<file path="src/rtl/seq_pattern_tx.sv">
// Serial pattern transmitter: sends a pattern MSB-first, repeated a requested
// number of times with an optional idle gap between copies.
module seq_pattern_tx #(
  parameter int   PAT_W    = 4,
  parameter int   CNT_W    = 4,
  parameter logic IDLE_BIT = 1'b0
) (
  input  logic             clk,
  input  logic             rst_n,
  input  logic             in_valid,
  output logic             in_ready,
  input  logic [PAT_W-1:0] in_pattern,
  input  logic [CNT_W-1:0] in_repeat,
  input  logic [CNT_W-1:0] in_gap,
  output logic             x,
  output logic             x_valid,
  output logic             busy,
  output logic             done
);

  localparam int IDX_W = (PAT_W > 1) ? $clog2(PAT_W) : 1;
  localparam logic [IDX_W-1:0] IDX_MAX = IDX_W'(PAT_W - 1);

  typedef enum logic [1:0] {
    IDLE  = 2'd0,
    SHIFT = 2'd1,
    GAP   = 2'd2
  } state_t;

  state_t             state_q, state_d;
  logic [PAT_W-1:0]   pat_q, pat_d;
  logic [CNT_W-1:0]   gap_q, gap_d;
  logic [CNT_W-1:0]   rem_q, rem_d;
  logic [CNT_W-1:0]   gcnt_q, gcnt_d;
  logic [IDX_W-1:0]   idx_q, idx_d;
  logic               x_q, x_d;
  logic               x_valid_q, x_valid_d;
  logic               done_q, done_d;

  assign in_ready = (state_q == IDLE);
  assign busy     = (state_q != IDLE);
  assign x        = x_q;
  assign x_valid  = x_valid_q;
  assign done     = done_q;

  // Outputs are derived from the next state so they line up with the state they describe.
  always_comb begin
    state_d = state_q;
    pat_d   = pat_q;
    gap_d   = gap_q;
    rem_d   = rem_q;
    gcnt_d  = gcnt_q;
    idx_d   = idx_q;
    done_d  = 1'b0;

    case (state_q)
      IDLE: begin
        if (in_valid) begin
          pat_d = in_pattern;
          gap_d = in_gap;
          rem_d = in_repeat;
          idx_d = IDX_MAX;
          if (in_repeat != {CNT_W{1'b0}}) begin
            state_d = SHIFT;
          end else begin
            state_d = IDLE;
            done_d  = 1'b1;
          end
        end else begin
          state_d = IDLE;
        end
      end
      SHIFT: begin
        if (idx_q == {IDX_W{1'b0}}) begin
          rem_d = rem_q - CNT_W'(1);
          idx_d = IDX_MAX;
          if (rem_q == CNT_W'(1)) begin
            state_d = IDLE;
          end else if (gap_q == {CNT_W{1'b0}}) begin
            state_d = SHIFT;
          end else begin
            state_d = GAP;
            gcnt_d  = gap_q;
          end
        end else begin
          idx_d = idx_q - IDX_W'(1);
        end
      end
      GAP: begin
        if (gcnt_q <= CNT_W'(1)) begin
          state_d = SHIFT;
          gcnt_d  = {CNT_W{1'b0}};
          idx_d   = IDX_MAX;
        end else begin
          gcnt_d = gcnt_q - CNT_W'(1);
        end
      end
      default: begin
        state_d = IDLE;
      end
    endcase

    x_valid_d = (state_d == SHIFT);
    if (x_valid_d) begin
      x_d = pat_d[idx_d];
    end else begin
      x_d = IDLE_BIT;
    end
    // The last bit of the last copy carries done alongside it.
    if (x_valid_d && (idx_d == {IDX_W{1'b0}}) && (rem_d == CNT_W'(1))) begin
      done_d = 1'b1;
    end else begin
      done_d = done_d;
    end
  end

  // State, counters and registered outputs.
  always_ff @(posedge clk) begin
    if (!rst_n) begin
      state_q   <= IDLE;
      pat_q     <= {PAT_W{1'b0}};
      gap_q     <= {CNT_W{1'b0}};
      rem_q     <= {CNT_W{1'b0}};
      gcnt_q    <= {CNT_W{1'b0}};
      idx_q     <= {IDX_W{1'b0}};
      x_q       <= IDLE_BIT;
      x_valid_q <= 1'b0;
      done_q    <= 1'b0;
    end else begin
      state_q   <= state_d;
      pat_q     <= pat_d;
      gap_q     <= gap_d;
      rem_q     <= rem_d;
      gcnt_q    <= gcnt_d;
      idx_q     <= idx_d;
      x_q       <= x_d;
      x_valid_q <= x_valid_d;
      done_q    <= done_d;
    end
  end

endmodule

</file>
<file path="config.mk">
export PLATFORM = ihp-sg13g2
export DESIGN_NAME = seq_pattern_tx
export DESIGN_NICKNAME = d
export VERILOG_FILES = /design/src/rtl/seq_pattern_tx.sv
export SDC_FILE = /design/constraint.sdc
export NUM_CORES = 1
export LEC_CHECK = 0
export ABC_AREA = 1
export BUFFER_PORTS_ARGS = -buffer_cell sg13g2_buf_2
export CAP_MARGIN = 10
export CELL_PAD_IN_SITES_DETAIL_PLACEMENT = 0
export CELL_PAD_IN_SITES_GLOBAL_PLACEMENT = 1
export CORE_ASPECT_RATIO = 0.75
export CORE_MARGIN = 20
export CORE_UTILIZATION = 44
export CTS_CLUSTER_DIAMETER = 120
export DETAILED_ROUTE_END_ITERATION = 10
export GPL_TIMING_DRIVEN = 0
export PLACE_DENSITY_LB_ADDON = 0.2
export SLEW_MARGIN = 10
export SYNTH_ARGS = -nofsm -noshare
export SYNTH_HDL_FRONTEND = slang
export SYNTH_SLANG_ARGS = --single-unit
</file>
<file path="constraint.sdc">
create_clock -name clk -period 1 [get_ports clk]
set_input_delay 0.15 -clock clk [delete_from_list [all_inputs] [get_ports clk]]
set_output_delay 0.15 -clock clk [all_outputs]
set_load 0.01 [all_outputs]
</file>
==> parameters.txt <==
Parameter                              Value

Status
  Outcome    finished, violations left
  Violated checks    setup timing

Final layout
  Synthesis-to-layout area growth    34.6%
  Share of layout cells above drive strength 1    between 20 and 30%
  Diodes inserted    0
  Final design instance area without fill    between 0.003 and 0.004 mm²
  Layout Nets    between 200 and 300
  Total of fill cells in the finished design    304

STA
  Post-layout min period    between 1 and 1.5 ns
  Normalized max-slew margin    approximately nine tenths
  Unrepaired setup endpoints after global routing    true
  Period utilisation layout    113%
  Worst hold slack after final layout    roughly 0.15 ns
  Max-fanout violation count    0
  Worst Slack Setup Final    -0.127 ns
  Worst clock skew    between 0.004 and 0.005 ns
  Worst slew pin tran    about 0.22 ns
  Max Slew Vio Count    0
  Maximum achievable frequency    0.887 GHz
  Count of endpoints failing hold in the final timing report    0
  Final setup TNS    -0.633 ns
  Final-report setup violation count    9

Routing
  Detail-routed net length per standard cell    between 15 and 20 µm
  Remaining routing DRC violations    0
  DR vias/cell    between 5 and 6
  Detailed-route via count    about 1,200
  Router iterations before antenna repair    4
  Final WL    4760 µm
  Detailed router's first-iteration violation count    just over 60
  Routed Antenna Nets    0

Yosys
  Post-synth top area share    around 45%
  Seq/Total Area, Yosys    ~45%
  Avg Inst Size Synth    roughly 14 µm²
  Share of synthesized area spent on multiplexers    0%
  Simple-gate portion of the synthesized area    approximately 30%
  Fraction of the mapped netlist area in compound gates    between 10% and 20%
  Yosys warns    1
  Synth cell types    24
  Synthesized instance count    168
  Number of synthesized register bits    22
  Cell type with the highest aggregate area in the netlist    sg13g2_dfrbpq_1
  Main combinational cell family by area after synthesis    simple AND/OR/NAND/NOR gates
  Most repeated cell in the gate-level netlist after synthesis    sg13g2_nor2_1
  Post-synthesis instance area    0.00237 mm²
  Most frequently used flop master after synthesis    sg13g2_dfrbpq_1
  Most instantiated cells after synthesis    sg13g2_nor2_1 (23), sg13g2_dfrbpq_1 (22), sg13g2_nand2_1 (22)
  XOR/XNOR share of the synthesized area    1.22%
  Top post-synthesis cells by area    sg13g2_dfrbpq_1 (45%), sg13g2_nor2_1 (7.0%), sg13g2_nand2_1 (6.7%)

Setup path
  Max FO, Critical Path    4
  Critical Path RT    ~1.1 ns
  Cells along the critical path    buf_8, inv_8, nand2_2, nor2_2, nand2_2, nand2_2, nor2b_2, nand2_2, nor2_2, nand2_2, a21oi_2
  Peak per-stage delay on the critical path    0.20 ns
  Arrival time at the worst endpoint    ~1.2 ns
  Count of buffer and inverter cells on the critical path    2
  Cell family with most CP delay    simple AND/OR/NAND/NOR gates
  Reg-to-reg slack, setup    -0.13 ns
  Worst setup SP type    flop
  Crit path kind    flop to flop
  Cell with the biggest individual delay on the critical path    sg13g2_dfrbpq_2
  Crit end category    flop
  Most used cell along the critical path    sg13g2_nand2_2

Placement
  DP Wirelength    3390 µm
  Last weighted congestion value of the routability-driven placer    0.495
  Placement-stage worst setup slack    -0.505 ns
  Total placed instance area    0.00272 mm²
  Number of buffers inserted by port buffering    19

Global routing
  Number of global-route vias before repair    approximately 1,300
  Total global-route track usage    about 5.2%
  Antenna violations before repair    0
  Wire length of the first global-routing pass    ~7700 µm
  Global route overflow    0
  Largest net degree at the start of global routing    9

Power
  Pwr per Cell Area    around 730 mW/mm²
  Static leakage    ~130 nW
  Post-layout power    roughly 0.0023 W
  Worst IR Drop VDD    ~0.006 V

Floorplan
  Die footprint    0.0129 mm²
  Initial standard-cell utilization of the core    46.4%
  I/O Pins    20
  Overall die height    approximately 100 µm
  FP Rows    16
  N_taps    0
  Floorplan core area    0.00511 mm²
  X dimension of the die    about 120 µm

Clocking
  Count of clock tree sinks    22
  CTS Buf Count    5
  Hold_buf cts    0
  CTS tree    built
  Maximum clock path buffer count    2
  Clock latency on the worst-skew pair    around 0.19 ns
  Root buffer cell    sg13g2_buf_4
  Max H-tree Level    2
  Clock-pin slew on the worst setup and hold paths    0.05 ns

Hold path
  Classification of the worst-slack hold path    input pin to flop

Flow run
  Max-cap violations    0
-- stage by stage --
stage,cells,utilization (%)
CTS,239,60.3
finish,247,62.5
global placement,208,52.8
detailed placement,211,53.3
global route,247,62.5
floorplan,189,-
-- sequential cells by signal, indices dropped and copies added, names as in the netlist --
name	cells
state_q	2
x	1
pat_q	4
gcnt_q	4
done	1
rem_q	4
gap_q	4
idx_q	2
-- cell usage in the layout, fill, tap and decap left out, types with 6 or more instances in the layout --
cell type         n
sg13g2_buf_1     24
sg13g2_buf_2     23
sg13g2_inv_1     22
sg13g2_tiehi     22
sg13g2_nor2_1    19
sg13g2_dfrbpq_1  19
sg13g2_nand2_1   18
sg13g2_o21ai_1   16
sg13g2_a21oi_1   13
sg13g2_nand2_2   12
sg13g2_nor2_2    10
sg13g2_nand2b_1   7
sg13g2_buf_4      6
-- logic make-up after synthesis --
logic type,after synthesis
and+or+nand+nor,81
AOI/OAI and AO/OA,37
buffers and inverters,25
DFF,22
xor gates and xnor gates,2
other,1
-- path summary, 6_finish.rpt --
kind	from	to	cells after the start
hold / removal	in_gap[1]	gap_q[1]$_SDFFE_PN0P_	3
setup / recovery	state_q[1]$_SDFF_PN0_	done$_SDFF_PN0_	11
hold reg to reg	gap_q[3]$_SDFFE_PN0P_	gap_q[3]$_SDFFE_PN0P_	2
setup reg to reg	state_q[1]$_SDFF_PN0_	done$_SDFF_PN0_	11
-- final cells by class --
| cell class | count | area (µm²) | area share [%] |
|---|---|---|---|
| sequential | 22 | 1080 | 33.9 |
| inverter | 22 | 134 | 4.20 |
| tie | 22 | 160 | 5.00 |
| multi-input combinational | 120 | 1130 | 35.3 |
| timing repair buffer | 50 | 521 | 16.3 |
| clock inverter | 2 | 10.9 | 0.341 |
| clock buffer | 6 | 79.8 | 2.50 |
| buffer | 3 | 76.2 | 2.39 |
-- metal layers --
| layer | wire [µm] | vias to the layer above | track usage (%) |
|---|---|---|---|
| Metal5 | 0 | - | 0 |
| Metal4 | 48 | 0 | 0 |
| Metal3 | 2200 | 14 | 8.95 |
| Metal2 | 2510 | 545 | 12.3 |
| Metal1 | - | 687 | - |
-- repair_timing --
action,in CTS,in global routing
setup buffers,21,9
gates resized for setup,18,16
endpoints found under the hold margin,0,0
endpoints found under the setup margin,15,15
pin swaps,14,14
-- worst min-delay path: cells and delay by family --
kind / cells / cell delay (ns)
buffers and inverters: 1 / 0.06
AOI/OAI and AO/OA: 2 / 0.11
-- where the power goes --
group	switching, W	total (W)	internal [W]
Combinational	0.000299	0.000576	0.000277
Clock	0.000207	0.000409	0.000202
Sequential	0.0000406	0.00135	0.00131
Power figures use the tool's default switching activity.
